## config.mk

```make
export PLATFORM = ihp-sg13g2
export DESIGN_NAME = axi_lite_reg_slave_flat
export DESIGN_NICKNAME = d
export VERILOG_FILES = /design/src/rtl/axi_lite_reg_slave_if.sv /design/src/rtl/axi_lite_reg_slave.sv /design/src/flat_wrapper.sv
export SDC_FILE = /design/constraint.sdc
export NUM_CORES = 1
export LEC_CHECK = 0
export BUFFER_PORTS_ARGS = -buffer_cell sg13g2_buf_1
export CAP_MARGIN = 5
export CORE_MARGIN = 35
export CORE_UTILIZATION = 45
export DETAILED_ROUTE_END_ITERATION = 7
export GPL_TIMING_DRIVEN = 0
export PLACE_DENSITY = 0.68
export SLEW_MARGIN = 40
export SYNTH_ARGS = -nofsm -noshare
export SYNTH_HDL_FRONTEND = slang
export SYNTH_SLANG_ARGS = --single-unit
```

## constraint.sdc

```tcl
create_clock -name S_AXI_ACLK -period 1.5 [get_ports S_AXI_ACLK]
set_input_delay 0.15 -clock S_AXI_ACLK [delete_from_list [all_inputs] [get_ports S_AXI_ACLK]]
set_output_delay 0.15 -clock S_AXI_ACLK [all_outputs]
set_load 0.02 [all_outputs]
```

## src/rtl/axi_lite_reg_slave_if.sv

```systemverilog
// AXI4-Lite bus bundle between the board master and the register slave.
// Signal names match the original flat port list.
interface axi_lite_reg_slave_if #(
   parameter int unsigned ADDR_WIDTH = 32,
   parameter int unsigned DATA_WIDTH = 32
);
   logic [ADDR_WIDTH-1:0]   S_AXI_AWADDR;
   logic                    S_AXI_AWVALID;
   logic                    S_AXI_AWREADY;
   logic [DATA_WIDTH-1:0]   S_AXI_WDATA;
   logic [DATA_WIDTH/8-1:0] S_AXI_WSTRB;
   logic                    S_AXI_WVALID;
   logic                    S_AXI_WREADY;
   logic [1:0]              S_AXI_BRESP;
   logic                    S_AXI_BVALID;
   logic                    S_AXI_BREADY;
   logic [ADDR_WIDTH-1:0]   S_AXI_ARADDR;
   logic                    S_AXI_ARVALID;
   logic                    S_AXI_ARREADY;
   logic [DATA_WIDTH-1:0]   S_AXI_RDATA;
   logic [1:0]              S_AXI_RRESP;
   logic                    S_AXI_RVALID;
   logic                    S_AXI_RREADY;

   modport slave (
      input  S_AXI_AWADDR, S_AXI_AWVALID, S_AXI_WDATA, S_AXI_WSTRB, S_AXI_WVALID,
      input  S_AXI_BREADY, S_AXI_ARADDR, S_AXI_ARVALID, S_AXI_RREADY,
      output S_AXI_AWREADY, S_AXI_WREADY, S_AXI_BRESP, S_AXI_BVALID,
      output S_AXI_ARREADY, S_AXI_RDATA, S_AXI_RRESP, S_AXI_RVALID
   );

   modport master (
      output S_AXI_AWADDR, S_AXI_AWVALID, S_AXI_WDATA, S_AXI_WSTRB, S_AXI_WVALID,
      output S_AXI_BREADY, S_AXI_ARADDR, S_AXI_ARVALID, S_AXI_RREADY,
      input  S_AXI_AWREADY, S_AXI_WREADY, S_AXI_BRESP, S_AXI_BVALID,
      input  S_AXI_ARREADY, S_AXI_RDATA, S_AXI_RRESP, S_AXI_RVALID
   );
endinterface

```

## src/rtl/axi_lite_reg_slave.sv

```systemverilog
// AXI4-Lite register slave: scratch, control, write counter and ID word,
// with LEDs driven from scratch when the control enable bit is set.
module axi_lite_reg_slave #(
   parameter int unsigned C_S_AXI_ACLK_FREQ_HZ = 100000000,
   parameter int unsigned C_S_AXI_DATA_WIDTH   = 32,
   parameter int unsigned C_S_AXI_ADDR_WIDTH   = 32,
   parameter logic [31:0] C_ID                 = 32'hDF20_0001
) (
   input  logic                 S_AXI_ACLK,
   input  logic                 S_AXI_ARESETN,
   axi_lite_reg_slave_if.slave  s_axi,
   output logic [7:0]           LEDS
);
   localparam int unsigned DW     = C_S_AXI_DATA_WIDTH;
   localparam int unsigned STRB_W = DW / 8;
   localparam logic [1:0]  RESP_OKAY   = 2'b00;
   localparam logic [1:0]  RESP_SLVERR = 2'b10;

   typedef enum logic [1:0] {W_IDLE, W_ACCEPT, W_RESP} w_state_t;
   typedef enum logic [1:0] {R_IDLE, R_ACCEPT, R_RESP} r_state_t;

   w_state_t w_state, w_next;
   r_state_t r_state, r_next;

   logic          aw_ready, w_ready, b_valid, w_fire;
   logic          ar_ready, r_valid, r_fire;
   logic [1:0]    b_resp, r_resp;
   logic [DW-1:0] r_data;
   logic [DW-1:0] scratch, ctrl, wcount;
   logic [7:0]    leds_q;

   logic          w_oor, r_oor;
   logic [1:0]    w_sel, r_sel;
   logic [DW-1:0] rd_word;
   logic [1:0]    rd_resp;

   logic [31:0]   unused_freq;
   logic [3:0]    unused_addr_lsbs;
   assign unused_freq      = C_S_AXI_ACLK_FREQ_HZ[31:0];
   assign unused_addr_lsbs = {s_axi.S_AXI_AWADDR[1:0], s_axi.S_AXI_ARADDR[1:0]};

   function automatic logic [DW-1:0] merge_bytes(input logic [DW-1:0] old_v,
                                                 input logic [DW-1:0] new_v,
                                                 input logic [STRB_W-1:0] strb);
      logic [DW-1:0] m;
      m = old_v;
      for (int unsigned i = 0; i < STRB_W; i++) begin
         if (strb[i]) m[8*i +: 8] = new_v[8*i +: 8];
      end
      return m;
   endfunction

   // ---------------- write channel ----------------
   always_ff @(posedge S_AXI_ACLK) begin
      if (!S_AXI_ARESETN) w_state <= W_IDLE;
      else                w_state <= w_next;
   end

   always_comb begin
      w_next   = w_state;
      aw_ready = 1'b0;
      w_ready  = 1'b0;
      b_valid  = 1'b0;
      w_fire   = 1'b0;
      case (w_state)
         W_IDLE: begin
            // AW and W are only ever taken together
            if (s_axi.S_AXI_AWVALID && s_axi.S_AXI_WVALID) w_next = W_ACCEPT;
         end
         W_ACCEPT: begin
            aw_ready = 1'b1;
            w_ready  = 1'b1;
            w_fire   = 1'b1;
            w_next   = W_RESP;
         end
         W_RESP: begin
            b_valid = 1'b1;
            if (s_axi.S_AXI_BREADY) w_next = W_IDLE;
         end
         default: w_next = W_IDLE;
      endcase
   end

   assign w_oor = |s_axi.S_AXI_AWADDR[C_S_AXI_ADDR_WIDTH-1:4];
   assign w_sel = s_axi.S_AXI_AWADDR[3:2];

   always_ff @(posedge S_AXI_ACLK) begin
      if (!S_AXI_ARESETN) begin
         scratch <= '0;
         ctrl    <= '0;
         wcount  <= '0;
         b_resp  <= RESP_OKAY;
      end else if (w_fire) begin
         wcount <= wcount + 1'b1;
         if (w_oor || w_sel[1]) begin
            b_resp <= RESP_SLVERR;
         end else begin
            b_resp <= RESP_OKAY;
            if (w_sel[0]) ctrl    <= merge_bytes(ctrl, s_axi.S_AXI_WDATA, s_axi.S_AXI_WSTRB);
            else          scratch <= merge_bytes(scratch, s_axi.S_AXI_WDATA, s_axi.S_AXI_WSTRB);
         end
      end
   end

   // ---------------- read channel ----------------
   always_ff @(posedge S_AXI_ACLK) begin
      if (!S_AXI_ARESETN) r_state <= R_IDLE;
      else                r_state <= r_next;
   end

   always_comb begin
      r_next   = r_state;
      ar_ready = 1'b0;
      r_valid  = 1'b0;
      r_fire   = 1'b0;
      case (r_state)
         R_IDLE: begin
            if (s_axi.S_AXI_ARVALID) r_next = R_ACCEPT;
         end
         R_ACCEPT: begin
            ar_ready = 1'b1;
            r_fire   = 1'b1;
            r_next   = R_RESP;
         end
         R_RESP: begin
            r_valid = 1'b1;
            if (s_axi.S_AXI_RREADY) r_next = R_IDLE;
         end
         default: r_next = R_IDLE;
      endcase
   end

   assign r_oor = |s_axi.S_AXI_ARADDR[C_S_AXI_ADDR_WIDTH-1:4];
   assign r_sel = s_axi.S_AXI_ARADDR[3:2];

   always_comb begin
      rd_word = '0;
      rd_resp = RESP_SLVERR;
      if (!r_oor) begin
         rd_resp = RESP_OKAY;
         case (r_sel)
            2'd0:    rd_word = scratch;
            2'd1:    rd_word = ctrl;
            2'd2:    rd_word = wcount;
            default: rd_word = C_ID;
         endcase
      end
   end

   // Sampled from the pre-edge registers, so a same-edge write is not visible
   always_ff @(posedge S_AXI_ACLK) begin
      if (!S_AXI_ARESETN) begin
         r_data <= '0;
         r_resp <= RESP_OKAY;
      end else if (r_fire) begin
         r_data <= rd_word;
         r_resp <= rd_resp;
      end
   end

   always_ff @(posedge S_AXI_ACLK) begin
      if (!S_AXI_ARESETN) leds_q <= '0;
      else                leds_q <= ctrl[0] ? scratch[7:0] : 8'h00;
   end

   assign s_axi.S_AXI_AWREADY = aw_ready;
   assign s_axi.S_AXI_WREADY  = w_ready;
   assign s_axi.S_AXI_BVALID  = b_valid;
   assign s_axi.S_AXI_BRESP   = b_resp;
   assign s_axi.S_AXI_ARREADY = ar_ready;
   assign s_axi.S_AXI_RVALID  = r_valid;
   assign s_axi.S_AXI_RDATA   = r_data;
   assign s_axi.S_AXI_RRESP   = r_resp;
   assign LEDS                = leds_q;
endmodule

```

## src/flat_wrapper.sv

```systemverilog
// flat-port wrapper written by rule: the top's interface ports become plain ports
module axi_lite_reg_slave_flat 
#(
   parameter int unsigned C_S_AXI_ACLK_FREQ_HZ = 100000000,
   parameter int unsigned C_S_AXI_DATA_WIDTH   = 32,
   parameter int unsigned C_S_AXI_ADDR_WIDTH   = 32,
   parameter logic [31:0] C_ID                 = 32'hDF20_0001
)
  (S_AXI_ACLK, S_AXI_ARESETN, LEDS, s_axi_S_AXI_AWADDR, s_axi_S_AXI_AWVALID, s_axi_S_AXI_WDATA, s_axi_S_AXI_WSTRB, s_axi_S_AXI_WVALID, s_axi_S_AXI_BREADY, s_axi_S_AXI_ARADDR, s_axi_S_AXI_ARVALID, s_axi_S_AXI_RREADY, s_axi_S_AXI_AWREADY, s_axi_S_AXI_WREADY, s_axi_S_AXI_BRESP, s_axi_S_AXI_BVALID, s_axi_S_AXI_ARREADY, s_axi_S_AXI_RDATA, s_axi_S_AXI_RRESP, s_axi_S_AXI_RVALID);
  axi_lite_reg_slave_if #(.ADDR_WIDTH(32), .DATA_WIDTH(32)) s_axi_i ();
  input  logic S_AXI_ACLK;
  input  logic S_AXI_ARESETN;
  output logic [7:0] LEDS;
  input wire logic [$bits(s_axi_i.S_AXI_AWADDR)-1:0] s_axi_S_AXI_AWADDR;
  input wire logic [$bits(s_axi_i.S_AXI_AWVALID)-1:0] s_axi_S_AXI_AWVALID;
  input wire logic [$bits(s_axi_i.S_AXI_WDATA)-1:0] s_axi_S_AXI_WDATA;
  input wire logic [$bits(s_axi_i.S_AXI_WSTRB)-1:0] s_axi_S_AXI_WSTRB;
  input wire logic [$bits(s_axi_i.S_AXI_WVALID)-1:0] s_axi_S_AXI_WVALID;
  input wire logic [$bits(s_axi_i.S_AXI_BREADY)-1:0] s_axi_S_AXI_BREADY;
  input wire logic [$bits(s_axi_i.S_AXI_ARADDR)-1:0] s_axi_S_AXI_ARADDR;
  input wire logic [$bits(s_axi_i.S_AXI_ARVALID)-1:0] s_axi_S_AXI_ARVALID;
  input wire logic [$bits(s_axi_i.S_AXI_RREADY)-1:0] s_axi_S_AXI_RREADY;
  output wire logic [$bits(s_axi_i.S_AXI_AWREADY)-1:0] s_axi_S_AXI_AWREADY;
  output wire logic [$bits(s_axi_i.S_AXI_WREADY)-1:0] s_axi_S_AXI_WREADY;
  output wire logic [$bits(s_axi_i.S_AXI_BRESP)-1:0] s_axi_S_AXI_BRESP;
  output wire logic [$bits(s_axi_i.S_AXI_BVALID)-1:0] s_axi_S_AXI_BVALID;
  output wire logic [$bits(s_axi_i.S_AXI_ARREADY)-1:0] s_axi_S_AXI_ARREADY;
  output wire logic [$bits(s_axi_i.S_AXI_RDATA)-1:0] s_axi_S_AXI_RDATA;
  output wire logic [$bits(s_axi_i.S_AXI_RRESP)-1:0] s_axi_S_AXI_RRESP;
  output wire logic [$bits(s_axi_i.S_AXI_RVALID)-1:0] s_axi_S_AXI_RVALID;
  assign s_axi_i.S_AXI_AWADDR = s_axi_S_AXI_AWADDR;
  assign s_axi_i.S_AXI_AWVALID = s_axi_S_AXI_AWVALID;
  assign s_axi_i.S_AXI_WDATA = s_axi_S_AXI_WDATA;
  assign s_axi_i.S_AXI_WSTRB = s_axi_S_AXI_WSTRB;
  assign s_axi_i.S_AXI_WVALID = s_axi_S_AXI_WVALID;
  assign s_axi_i.S_AXI_BREADY = s_axi_S_AXI_BREADY;
  assign s_axi_i.S_AXI_ARADDR = s_axi_S_AXI_ARADDR;
  assign s_axi_i.S_AXI_ARVALID = s_axi_S_AXI_ARVALID;
  assign s_axi_i.S_AXI_RREADY = s_axi_S_AXI_RREADY;
  assign s_axi_S_AXI_AWREADY = s_axi_i.S_AXI_AWREADY;
  assign s_axi_S_AXI_WREADY = s_axi_i.S_AXI_WREADY;
  assign s_axi_S_AXI_BRESP = s_axi_i.S_AXI_BRESP;
  assign s_axi_S_AXI_BVALID = s_axi_i.S_AXI_BVALID;
  assign s_axi_S_AXI_ARREADY = s_axi_i.S_AXI_ARREADY;
  assign s_axi_S_AXI_RDATA = s_axi_i.S_AXI_RDATA;
  assign s_axi_S_AXI_RRESP = s_axi_i.S_AXI_RRESP;
  assign s_axi_S_AXI_RVALID = s_axi_i.S_AXI_RVALID;
  axi_lite_reg_slave #(.C_S_AXI_ACLK_FREQ_HZ(C_S_AXI_ACLK_FREQ_HZ), .C_S_AXI_DATA_WIDTH(C_S_AXI_DATA_WIDTH), .C_S_AXI_ADDR_WIDTH(C_S_AXI_ADDR_WIDTH), .C_ID(C_ID)) u_core (.S_AXI_ACLK(S_AXI_ACLK), .S_AXI_ARESETN(S_AXI_ARESETN), .s_axi(s_axi_i), .LEDS(LEDS));
endmodule
```

## ihp-sg13g2_excerpts/config.mk

```make
# Some lines of ihp-sg13g2/config.mk
# A value set with ?= is a default, which the design's own settings replace.
export DONT_USE_CELLS += \
sg13g2_lgcp_1 \
sg13g2_sighold \
sg13g2_slgcp_1 \
sg13g2_dfrbp_2
export IO_PLACER_V ?= Metal2
export IO_PLACER_H ?= Metal3
export MIN_ROUTING_LAYER    ?= Metal2
export MAX_ROUTING_LAYER    ?= Metal5
```

## ihp-sg13g2_excerpts/tech.lef

```lef
# Some lines of ihp-sg13g2/lef/sg13g2_tech.lef
LAYER Metal1
  TYPE ROUTING ;
  DIRECTION HORIZONTAL ;
  PITCH 0.42 ;
  WIDTH 0.16 ;
END Metal1
LAYER Metal2
  TYPE ROUTING ;
  DIRECTION VERTICAL ;
  PITCH 0.48 ;
  WIDTH 0.20 ;
END Metal2
LAYER Metal3
  TYPE ROUTING ;
  DIRECTION HORIZONTAL ;
  PITCH 0.42 ;
  WIDTH 0.20 ;
END Metal3
LAYER Metal4
  TYPE ROUTING ;
  DIRECTION VERTICAL ;
  PITCH 0.48 ;
  WIDTH 0.20 ;
END Metal4
LAYER Metal5
  TYPE ROUTING ;
  DIRECTION HORIZONTAL ;
  PITCH 0.42 ;
  WIDTH 0.20 ;
END Metal5
# Some lines of ihp-sg13g2/lef/sg13g2_stdcell.lef
SITE CoreSite
  CLASS CORE ;
  SIZE 0.48 BY 3.78 ;
END CoreSite
```

## ihp-sg13g2_excerpts/setRC.tcl

```tcl
# Some lines of ihp-sg13g2/setRC.tcl
# kohm/um and pF/um, for estimates until the routed wires are extracted.
set_layer_rc -layer Metal2 -resistance 2.53519E-03 -capacitance 1.69121E-04
set_layer_rc -layer Metal3 -resistance 1.54329E-03 -capacitance 1.82832E-04
set_layer_rc -layer Metal4 -resistance 6.31424E-04 -capacitance 1.66454E-04
set_layer_rc -layer Metal5 -resistance 6.84051E-04 -capacitance 8.57431E-05
set_wire_rc -signal -resistance 2.07259E-03 -capacitance 1.73072E-04
set_wire_rc -clock -resistance 2.48603E-03 -capacitance 1.44812E-04
```

## ihp-sg13g2_excerpts/cells.lib

```liberty
/* Excerpt of the cell library that the flow read, with its values unchanged. It holds, for a
   selection of cell families, the type with the most total area after synthesis (run 1). Some cells
   of the worst setup path after synthesis (run 1) are included. Delay tables are given for some
   arcs of that path, cut to the rows and columns near its slews and loads. Of an arc's conditions,
   only those that set its delay on the path are kept. The other tables are samples, cut to their
   first index points. Other cells, attributes and tables are omitted. */
/* ihp-sg13g2/lib/sg13g2_stdcell_typ_1p20V_25C.lib */
library (sg13g2_stdcell_typ_1p20V_25C) {
  delay_model : table_lookup;
  capacitive_load_unit (1,pf);
  leakage_power_unit : "1pW";
  time_unit : "1ns";
  voltage_unit : "1V";
  input_threshold_pct_fall : 50;
  input_threshold_pct_rise : 50;
  nom_temperature : 25;
  nom_voltage : 1.2;
  output_threshold_pct_fall : 50;
  output_threshold_pct_rise : 50;
  slew_lower_threshold_pct_fall : 20;
  slew_lower_threshold_pct_rise : 20;
  slew_upper_threshold_pct_fall : 80;
  slew_upper_threshold_pct_rise : 80;
  operating_conditions (sg13g2_stdcell_typ_1p20V_25C) {
    process : 1;
    temperature : 25;
    voltage : 1.2;
  }
  lu_table_template (TIMING_DELAY_7x7ds1) {
    variable_1 : input_net_transition;
    variable_2 : total_output_net_capacitance;
  }
  power_lut_template (passive_POWER_7x1ds1) {
    variable_1 : input_transition_time;
  }
  cell (sg13g2_a22oi_1) {
    area : 10.8486;
    cell_leakage_power : 138.865;
    pin (Y) {
      direction : "output";
      function : "!((A1*A2)+(B1*B2))";
      max_capacitance : 0.3;
      timing () {
        related_pin : "B1";
        timing_sense : negative_unate;
        timing_type : combinational;
        when : "(A1 * !A2)";
        cell_fall (TIMING_DELAY_7x7ds1) {
          index_1 ("0.0186, 0.0966, 0.174");
          index_2 ("0.001, 0.0234");
          values ( \
            "0.0392895, 0.132523", \
            "0.0650739, 0.169775", \
            "0.0807496, 0.201356" \
          );
        }
      }
    }
    pin (A1) {
      direction : "input";
      capacitance : 0.00310361;
    }
    pin (A2) {
      direction : "input";
      capacitance : 0.00309569;
    }
    pin (B1) {
      direction : "input";
      capacitance : 0.00303787;
    }
    pin (B2) {
      direction : "input";
      capacitance : 0.00301539;
    }
  }
  cell (sg13g2_and2_1) {
    area : 9.072;
    cell_leakage_power : 137.61;
    pin (X) {
      direction : "output";
      function : "(A*B)";
      max_capacitance : 0.3;
    }
    pin (A) {
      direction : "input";
      capacitance : 0.00254256;
    }
    pin (B) {
      direction : "input";
      capacitance : 0.00253612;
    }
  }
  cell (sg13g2_buf_8) {
    area : 23.5872;
    pin (X) {
      direction : "output";
      function : "A";
      max_capacitance : 2.4;
      timing () {
        related_pin : "A";
        timing_sense : positive_unate;
        timing_type : combinational;
        cell_rise (TIMING_DELAY_7x7ds1) {
          index_1 ("0.174, 0.3294");
          index_2 ("0.001, 0.1872");
          values ( \
            "0.118276, 0.194256", \
            "0.153844, 0.234287" \
          );
        }
      }
    }
    pin (A) {
      direction : "input";
      capacitance : 0.00856578;
    }
  }
  cell (sg13g2_dfrbpq_1) {
    area : 48.9888;
    cell_leakage_power : 510.516;
    pin (Q) {
      direction : "output";
      function : "IQ";
      max_capacitance : 0.3;
    }
    pin (CLK) {
      direction : "input";
      capacitance : 0.00276968;
      internal_power () {
        rise_power (passive_POWER_7x1ds1) {
          index_1 ("0.0186, 0.0966");
          values ( \
            "0.0110468, 0.0106605" \
          );
        }
      }
    }
    pin (D) {
      direction : "input";
      capacitance : 0.00141962;
    }
    pin (RESET_B) {
      direction : "input";
      capacitance : 0.00508666;
    }
    ff (IQ,IQN) {
      clear : "RESET_B'";
      clocked_on : "CLK";
      next_state : "D";
    }
  }
  cell (sg13g2_mux2_1) {
    area : 18.144;
    cell_leakage_power : 246.339;
    pin (X) {
      direction : "output";
      function : "(!S*A0)+(S*A1)";
      max_capacitance : 0.3;
    }
    pin (A0) {
      direction : "input";
      capacitance : 0.00278055;
    }
    pin (A1) {
      direction : "input";
      capacitance : 0.00288461;
    }
    pin (S) {
      direction : "input";
      capacitance : 0.00505031;
    }
  }
  cell (sg13g2_nand4_1) {
    area : 10.8864;
    pin (Y) {
      direction : "output";
      function : "!(A*B*C*D)";
      max_capacitance : 0.3;
      timing () {
        related_pin : "A";
        timing_sense : negative_unate;
        timing_type : combinational;
        cell_fall (TIMING_DELAY_7x7ds1) {
          index_1 ("0.0966, 0.174, 0.3294");
          index_2 ("0.001, 0.0234, 0.039");
          values ( \
            "0.0832838, 0.269501, 0.392465", \
            "0.101703, 0.302745, 0.426483", \
            "0.128065, 0.362824, 0.492718" \
          );
        }
      }
    }
    pin (A) {
      direction : "input";
      capacitance : 0.00287103;
    }
    pin (B) {
      direction : "input";
      capacitance : 0.00301034;
    }
    pin (C) {
      direction : "input";
      capacitance : 0.00302907;
    }
    pin (D) {
      direction : "input";
      capacitance : 0.00299934;
    }
  }
  cell (sg13g2_nor2_1) {
    area : 7.2576;
    cell_leakage_power : 82.9235;
    pin (Y) {
      direction : "output";
      function : "!(A+B)";
      max_capacitance : 0.3;
      timing () {
        related_pin : "B";
        timing_sense : negative_unate;
        timing_type : combinational;
        cell_rise (TIMING_DELAY_7x7ds1) {
          index_1 ("0.0186, 0.0966");
          index_2 ("0.001, 0.0234");
          values ( \
            "0.0354437, 0.167884", \
            "0.0583183, 0.203188" \
          );
        }
      }
    }
    pin (A) {
      direction : "input";
      capacitance : 0.00304068;
    }
    pin (B) {
      direction : "input";
      capacitance : 0.00291906;
    }
  }
}
```

---- Word level (Yosys, flattened, before mapping) ----
Index checks and enable logic that the tools add are counted.
word-level totals
  bits in registers ....................... 144
  latch bits .............................. 0
  memory bits (writable) .................. 0
  ROM bits ................................ 0
  bits of input ports ..................... 107
  output and inout bits ................... 49
  logic and storage cells ................. 60
  memories ................................ 0
cells by class
  add/subtract/negate cells ............... 1
  multipliers ............................. 0
  divide/modulo/power cells ............... 0
  order comparisons ....................... 0
  eq/ne operators ......................... 10
  shifts and indexed selects .............. 0
  muxes and demuxes ....................... 14
  bitwise logic cells ..................... 2
  reduce and logical (&&, ||, !) cells .... 18
operators by type and width
  operator               count
  $pmux 32 s3            1
  $reduce_or 28->1       2
  $add 32x1->32 const B  1
  $mux 32                1
  $reduce_and 4->1       8
  $mux 2                 6
  $pmux 2 s3             2
  $eq 2x1->1 const B     3
  $eq 2x2->1 const B     3
  $logic_not 2->1        3
  $ne 2x2->1 const B     3
  $reduce_and 2->1       3
  $mux 1                 4
  $ne 2x1->1 const B     1
  $not 1->1              2
  $logic_and 1x1->1      1
  $logic_or 1x1->1       1

---- Logic depth before layout (Yosys ltp) ----
Gate-level depths: netlist (run 1).
  word-level depth ........................ 4
  mapped depth ............................ 8
  gate-level depth less buffers ........... 6

---- Least setup slack after synthesis (run 1) ----
Ideal clock, no wire load.
  path type ............................... register -> register
  from .................................... reg u_core.r_state[1]
  to ...................................... reg u_core.r_data[10] (netlist: u_core.s_axi.S_AXI_RDATA[10])
  library setup time ...................... 0.122 ns
  data arrival time ....................... 1.054 ns
  data required time ...................... 1.378 ns
  path slack .............................. 0.324 ns
  stages on the path, launching flop included .. 9
  path buffers ............................ 2
  clock period less this slack ............ 1.176 ns
  cells stage by stage .................... dfrbpq_1 > nand2b_1 > buf_2 > inv_1 > nand4_1 > nor3_2 > buf_8 > a22oi_1 > nor2_1
on the way
  cells in the longest elaborated chain, start to end .. 2
ends and longest elaborated chain
  what                      RTL line                   text
  start: declaration        axi_lite_reg_slave.sv:23   r_state_t r_state, r_next;
  start signal: assignment  axi_lite_reg_slave.sv:108  else r_state <= r_next;
  $eq 2x1->1                n/a
  $mux 1                    n/a
  net s_axi_S_AXI_ARREADY   flat_wrapper.sv:27         output wire logic [$bits(s_axi_i.S_AXI_ARREADY)-1:0] s_axi_S_AXI_ARREADY;
  end signal: assignment    axi_lite_reg_slave.sv:156  r_data <= rd_word;
  end: declaration          axi_lite_reg_slave.sv:28   logic [DW-1:0] r_data;
The timed path passes the listed nets, and every way through them passes these cells.
A chain may end at the register's enable or synchronous reset.

---- Worst setup path after layout (run 1) ----
  from .................................... reg u_core.wcount[4]
  to ...................................... reg u_core.wcount[31]
on the way
  cells in the longest elaborated chain, start to end .. 1
ends and longest elaborated chain
  what                      RTL line                  text
  start: declaration        axi_lite_reg_slave.sv:29  logic [DW-1:0] scratch, ctrl, wcount;
  start signal: assignment  axi_lite_reg_slave.sv:94  wcount <= wcount + 1'b1;
  $add 32x1->32             axi_lite_reg_slave.sv:94
No other way between the ends.

---- Use of the excerpt's cells after synthesis (run 1) ----
cells by type
  cell              count  area (um^2)
  dfrbpq_1          142    6956.4
  mux2_1            64     1161.2
  and2_1            102    925.3
  nor2_1            70     508.0
  a22oi_1           41     444.8
  nand4_1           16     174.2
  buf_8             6      141.5
  other types (24)  294    2761.5
  all cells         735    13073.0

---- Cell delays on the worst setup path before layout (run 1) ----
Ideal clock, no wire load.
start of the path
  path type ............................... register -> register
  clock arrival at the launching flip-flop .. 0.0000 ns
arcs
  cell      pins      transitions   input transition (ns)  load capacitance (pF)  arc delay (ns)  output arrival (ns)
  dfrbpq_1  CLK to Q  rise to fall  0.0000                 0.0075                 0.1611          0.1611
  nand2b_1  A_N to Y  fall to fall  0.0330                 0.0026                 0.0754          0.2365
  buf_2     A to X    fall to fall  0.0333                 0.0156                 0.0876          0.3241
  inv_1     A to Y    fall to rise  0.0373                 0.0294                 0.1118          0.4359
  nand4_1   A to Y    rise to fall  0.1266                 0.0054                 0.1282          0.5640
  nor3_2    C to Y    fall to rise  0.1111                 0.0356                 0.2359          0.8000
  buf_8     A to X    rise to rise  0.2587                 0.0318                 0.1506          0.9506
  a22oi_1   B1 to Y   rise to fall  0.0400                 0.0028                 0.0543          1.0048
  nor2_1    B to Y    fall to rise  0.0574                 0.0014                 0.0494          1.0542
end of the path
  data arrival time ....................... 1.0542 ns
  data required time ...................... 1.3778 ns
  path slack .............................. 0.3236 ns

==> summary.txt, run 1 <==
Run status
  – Outcome: finished with violations
  – Failing checks: fanout limit

Pwr
  – Peak VDD IR: 6.568 mV
  – P_int: 8.450 mW
  – Leak pwr: 779.3 nW
  – Clock Power Share: 45.4%
  – Reg power frac: 51.0%
  – Comb power frac: 3.5%
  – Sw Pwr: 1.631 mW
  – Sw Share: 16.18%
  – Power Density: 580.4 nW/µm²
  – Final Total Pwr: 10.08 mW

CTS
  – CTS tree: done
  – Clock latency at the later pin of the worst-skew pair: 0.38 ns
  – CTS H-tree depth: 5
  – Root Buffer Master: buf_8
  – Clock buffer count from CTS: 49
  – Clk sinks: 142
  – Clk buf depth: 3
  – Worst-path clk slew: 0.03 ns

Yosys
  – Avg Cell Area, Syn: 17.79 µm²
  – Warnings, synthesis: 1
  – Largest family of logic cells by synthesized area: simple AND/OR/NAND/NOR gates
  – Main flop type after synthesis: dfrbpq_1
  – Most frequent cells after synthesis: dfrbpq_1 (142), and2_1 (102), nor2_1 (70)
  – Synthesized area: 13070 µm²
  – Post-synthesis mux area share: 8.883%
  – Synth area leaders: dfrbpq_1 (53%), mux2_1 (8.9%), and2_1 (7.1%)
  – Synth cell types: 31
  – Most frequent cell after synthesis: dfrbpq_1
  – Post-synthesis compound-gate area fraction: 8.052%
  – Share of the synthesized area in the top cell type: 53.21%
  – Simple-Gate Fraction of Synth Area: 21.23%
  – Cells after Synth: 735
  – Seq/Total Area, Yosys: 53.21%
  – Yosys top cell by area: dfrbpq_1
  – Synth Register Bits: 142
  – XOR/XNOR Fraction of Synth Area: 3.109%

Timing
  – Worst-Margin Slew: 0.2696 ns
  – FMAX: 0.6970 GHz
  – Max-fanout violation count: 1
  – Worst slew margin: 89.25%
  – Final setup vio count: 0
  – RSZ-0062 raised after global routing: yes
  – Final hold violation count: 0
  – Period utilization: 95.65%
  – Final min period: 1.435 ns
  – Worst Skew: 0.01742 ns
  – Fin. max-slew vios: 0
  – PnR worst setup slack: 0.06525 ns

Worst setup path
  – CP arrival: 1.68 ns
  – Critical path class: reg -> reg
  – Required @ worst endpoint: 1.75 ns
  – Cell family contributing the most delay on the critical path: simple AND/OR/NAND/NOR gates
  – Crit-path slowest cell: nand4_1
  – Critical path capture point type: flip-flop
  – Worst-path cell chain: buf_4 -> buf_1 -> nand4_1 -> nor2_2 -> buf_2 -> nand2_2 -> or3_1 -> a21oi_1
  – CP Max Fanout: 8
  – CP peak stage delay: 0.21 ns
  – Worst path buffer plus inverter count: 3
  – Setup crit start kind: flip-flop

Die
  – Die height: 240.5 µm
  – # IOs: 156
  – Die X: 240.5 µm
  – Tapcells: 0
  – Core area: 28340 µm²
  – Initial Util: 46.13%
  – Std-Cell Rows: 44
  – Total die area: 57820 µm²

Placement
  – Port Buffer Count: 146
  – Gp weighted congestion: 0.5760
  – HPWL Detailed: 26790 µm
  – Setup WS pre-CTS: -0.3761 ns

Global route
  – Largest net degree at the start of global routing: 17
  – Number of global-route vias before repair: 6438
  – GRT Total Usage: 7.644%
  – Total gr overflow: 0
  – Global-route wire length before repair: 48920 µm
  – Initial antenna violation count: 0

Route
  – Metal4 WL: 1078 µm
  – ANT nets after route: 0
  – Drt wl/cell: 29.21 µm
  – Metal2 wire length: 17880 µm
  – DR vias: 6098
  – 1st-iter DRT viols: 262
  – Via density: 5.326
  – Residual DRC: 0
  – Final WL: 33450 µm
  – Metal3 wire len: 14490 µm
  – Detailed Routing Iterations Pass 1: 4

Final layout
  – Synthesis-to-layout area growth: 32.86%
  – Layout cell share with drive strength beyond 1: 7.773%
  – Fin nets: 1240
  – ANT cells: 0

Worst hold path
  – Worst hold path class: in -> reg

Run
  – Max cap viols: 0
==> logic make-up after synthesis <==
family                    Yosys count
xor gates and xnor gates           28
AOI/OAI and AO/OA                 108
other                               2
muxes                              64
buffers and inverters              78
DFF                               142
and+or+nand+nor                   313
==> power by group through the flow <==
stage / clock network [mW] / logic (mW) / registers [mW]
5_1_grt: 4.80 / 0.400 / 5.14
4_1_cts: 4.61 / 0.346 / 5.15
3_3_place_gp: 0 / 0.306 / 5.19
3_5_place_dp: 0 / 0.336 / 5.19
2_1_floorplan: 0 / 0.169 / 5.19
6_report: 4.58 / 0.356 / 5.15
==> cell type report <==
type | count | area, µm²
fill | 1531 | 10970
sequential | 142 | 6956
multi-input combinational | 513 | 5430
timing repair buffer | 205 | 1642
clock buffer | 49 | 1504
tie | 144 | 1045
buffer | 59 | 606.0
inverter | 19 | 110.7
clock inverter | 14 | 76.20
==> path summary, 6_finish.rpt <==
check	start	endpoint	slack (ns)	cells past startpoint
worst max register to register	u_core.wcount[4]$_SDFFE_PN0P_	u_core.wcount[31]$_SDFFE_PN0P_	0.07	8
worst max-delay path	u_core.wcount[4]$_SDFFE_PN0P_	u_core.wcount[31]$_SDFFE_PN0P_	0.07	8
worst min-delay path	s_axi_S_AXI_WDATA[27]	u_core.ctrl[27]$_SDFFE_PN0P_	0.04	3
worst min register to register	u_core.w_state[1]$_SDFFE_PN0P_	u_core.w_state[0]$_SDFFE_PN0P_	0.27	1
==> cell usage in the layout, fill, tap and decap left out, types with 29 or more instances in the layout <==
master / netlist / layout
buf_1: 41 / 228
dfrbpq_1: 142 / 142
tiehi: 1 / 142
and2_1: 102 / 102
nor2_1: 70 / 70
mux2_1: 64 / 64
buf_8: 6 / 45
a22oi_1: 41 / 41
o21ai_1: 38 / 38
nand2_1: 35 / 35
inv_1: 18 / 31
a21oi_1: 29 / 29
==> stage by stage <==
stage | std cells | instance area [µm²] | util, % | setup TNS [ns] | hold slack [ns]
after detailed placement | 1066 | 15480 | 54.61 | -25.93 | 0.2636
after CTS | 1138 | 17210 | 60.73 | 0 | 0.01755
after global routing | 1145 | 17370 | 61.29 | -0.02465 | 0.004315
after global placement | 1023 | 15160 | 53.51 | -3.832 | 0.2566
after floorplan | 877 | 14110 | - | 0 | 0.2362
final | 1145 | 17370 | 61.29 | 0 | 0.03788
==> tightest hold or removal path: stages <==
cell	delay [ns]
buf_1	0.05
and2_1	0.07
mux2_1	0.11
==> flip-flops by register name (all words and copies together), names as in the netlist <==
signal                    cells
u_core.r_state                2
u_core.s_axi.S_AXI_BRESP      1
u_core.s_axi.S_AXI_RRESP      1
u_core.w_state                2
u_core.scratch               32
u_core.s_axi.S_AXI_RDATA     32
u_core.LEDS                   8
u_core.ctrl                  32
u_core.wcount                32
==> metal layers <==
| layer | part of all wire, % | track usage [%] | vias up |
|---|---|---|---|
| Metal4 | 3.2 | 0.05179 | 0 |
| Metal3 | 43 | 11.85 | 105 |
| Metal5 | 0 | 0 | - |
| Metal1 | - | - | 3284 |
| Metal2 | 53 | 19.45 | 2709 |
==> repair_timing <==
action,in CTS,in global routing
setup buffers,4,6
hold buffers,5,1
endpoints found under the hold margin,4,1
gates resized for setup,8,13
pin swaps,3,5
endpoints found under the setup margin,106,102
No activity file was read; power rests on OpenSTA's default activity.
==> run 2, diff against run 1 <==
==> constraint.sdc (replaced) <==
create_clock -name S_AXI_ACLK -period 1.5 [get_ports S_AXI_ACLK]
set_input_delay 0.3 -clock S_AXI_ACLK [delete_from_list [all_inputs] [get_ports S_AXI_ACLK]]
set_output_delay 0.3 -clock S_AXI_ACLK [all_outputs]
set_load 0.02 [all_outputs]
==> run 2 against run 1 <==
Net effect:
- the run still ends with fanout limit unresolved
- non-clock buffer count fell by 6
- largest power group unchanged
- critical endpoint unchanged
- flip-flop and latch count did not move
- maximum frequency shrank 1.8%
- highest routed layer is now Metal5
==> summary.txt, run 2 (synthesis gave the netlist of run 1 again) <==
Run status
  – Outcome: finished with violations
  – Failing checks: fanout limit

Route
  – Residual DRC: 0
  – Metal3 wire len: 14360 µm
  – Drt wl/cell: 29.22 µm
  – Detailed Routing Iterations Pass 1: 4
  – ANT nets after route: 0
  – DR vias: 6081
  – Final WL: 33290 µm
  – Metal2 wire length: 17990 µm
  – Via density: 5.339
  – Metal4 WL: 891 µm
  – 1st-iter DRT viols: 263

Placement
  – Port Buffer Count: 146
  – Gp weighted congestion: 0.5760
  – HPWL Detailed: 26790 µm
  – Dpl cell area: 15480 µm²

Timing
  – FMAX: 0.6846 GHz
  – Final hold violation count: 0
  – Period utilization: 97.38%
  – Max-fanout violation count: 1
  – RSZ-0062 raised after global routing: yes
  – Worst-Margin Slew: 0.2601 ns
  – Worst slew margin: 89.63%
  – Worst hold slack: 0.07836 ns
  – Fin. max-slew vios: 0
  – Final setup vio count: 0
  – Worst Skew: 0.01280 ns
  – Final min period: 1.461 ns

CTS
  – Clock latency at the later pin of the worst-skew pair: 0.37 ns
  – Clk sinks: 142
  – Hold_buf cts: 0
  – CTS tree: done
  – Clk buf depth: 3
  – Worst-path clk slew: 0.02 ns
  – Clock buffer count from CTS: 49
  – CTS H-tree depth: 5
  – Root Buffer Master: buf_8

Worst setup path
  – Crit-path slowest cell: nand4_1
  – Worst R2R Setup Slack: 0.04 ns
  – R2R Path End: u_core.wcount[31]$_SDFFE_PN0P_
  – Critical path startpoint: u_core.wcount[4]$_SDFFE_PN0P_
  – CP arrival: 1.70 ns
  – Critical path class: reg -> reg
  – Worst-path cell chain: buf_4 -> buf_1 -> nand4_1 -> nor2_2 -> buf_2 -> nand2_2 -> or3_1 -> a21oi_1
  – CP peak stage delay: 0.22 ns
  – RR Startpoint: u_core.wcount[4]$_SDFFE_PN0P_
  – Setup crit start kind: flip-flop
  – Reg2Reg Depth: 8
  – CP Max Fanout: 8
  – Required @ worst endpoint: 1.74 ns
  – Critical path capture point type: flip-flop
  – Critical Path End: u_core.wcount[31]$_SDFFE_PN0P_

Pwr
  – Power Density: 582.6 nW/µm²
  – Leak pwr: 782.1 nW
  – Peak VDD IR: 6.566 mV
  – Final Total Pwr: 10.06 mW

Run
  – Max cap viols: 0

Global route
  – Global-route wire length before repair: 48690 µm
  – Initial antenna violation count: 0
  – Largest net degree at the start of global routing: 17
  – GRT Total Usage: 7.611%
  – Number of global-route vias before repair: 6402
  – Total gr overflow: 0

Final layout
  – Synthesis-to-layout area growth: 32.11%
  – Core Util, Final: 60.95%
  – Fin nets: 1234
  – ANT cells: 0
  – Most frequent cells in the layout: buf_1 (228), dfrbpq_1 (142), tiehi (142)
  – Final Instance Area: 17270 µm²
  – Layout cell share with drive strength beyond 1: 7.814%
  – Most common cell after layout, fill and taps aside: buf_1

Die
  – Total die area: 57820 µm²
  – Die height: 240.5 µm
  – Std-Cell Rows: 44
  – # IOs: 156
  – Core area: 28340 µm²
  – Initial Util: 46.13%
  – Tapcells: 0
  – Die X: 240.5 µm

Worst hold path
  – Worst hold path class: in -> reg
run 2: changes by cell type in the layout (fill, tap and decap cells not counted), sizes merged:
cell	change
dlygate4sd3	-6
run 2: layout make-up:
cell class / count / area [µm²]
Buffer: 59 / 606.0
Timing Repair Buffer: 199 / 1544
Clock inverter: 14 / 76.20
Multi-Input combinational cell: 513 / 5430
Inverter: 19 / 110.7
Fill cell: 1542 / 11070
Clock buffer: 49 / 1504
Sequential cell: 142 / 6956
Tie cell: 144 / 1045
run 2: per-layer routing:
layer | global-route usage (%) | up-vias | share of wire [%]
Metal3 | 11.84 | 126 | 43
Metal2 | 19.31 | 2679 | 54
Metal4 | 0.05179 | 5 | 2.7
Metal5 | 0 | - | 0.14
Metal1 | - | 3271 | -
run 2: critical path: cells and delay by family, from the launching register on:
kind,cells,cell delay (ns)
AND/OR/NAND/NOR,4,0.67
buffers and inverters,3,0.44
flip-flops,1,0.17
AO/OA/AOI/OAI,1,0.07
run 2: timing repair:
item | CTS | global route
resized for setup | 8 | 13
setup endpoints to repair | 107 | 103
setup buffers | 4 | 6
pin swaps | 3 | 5
run 2: power breakdown:
part / internal [mW] / total (mW) / switching (mW)
clock network: 3.19 / 4.57 / 1.38
registers: 5.14 / 5.15 / 0.00384
logic: 0.111 / 0.346 / 0.234
total: 8.44 / 10.1 / 1.62
run 2: metrics by stage:
stage	setup slack (ns)	instances	TNS (ns)
6_report	0.03932	1139	0
3_5_place_dp	-0.3761	1066	-29.50
3_3_place_gp	-0.2085	1023	-12.52
5_1_grt	-0.01264	1139	-0.02446
2_1_floorplan	0.2336	877	0
4_1_cts	0.01063	1133	0
run 2: worst min path at each step:
stage	start	end	slack [ns]	cells after the start
after floorplan	u_core.w_state[1]$_SDFFE_PN0P_	u_core.w_state[0]$_SDFFE_PN0P_	0.24	1
after global placement	u_core.w_state[1]$_SDFFE_PN0P_	u_core.w_state[0]$_SDFFE_PN0P_	0.26	1
after detailed placement	u_core.w_state[1]$_SDFFE_PN0P_	u_core.w_state[0]$_SDFFE_PN0P_	0.26	1
after CTS	s_axi_S_AXI_AWVALID	u_core.w_state[0]$_SDFFE_PN0P_	0.05	3
after global routing	s_axi_S_AXI_AWVALID	u_core.w_state[0]$_SDFFE_PN0P_	0.03	3
final	s_axi_S_AXI_AWVALID	u_core.w_state[0]$_SDFFE_PN0P_	0.08	3
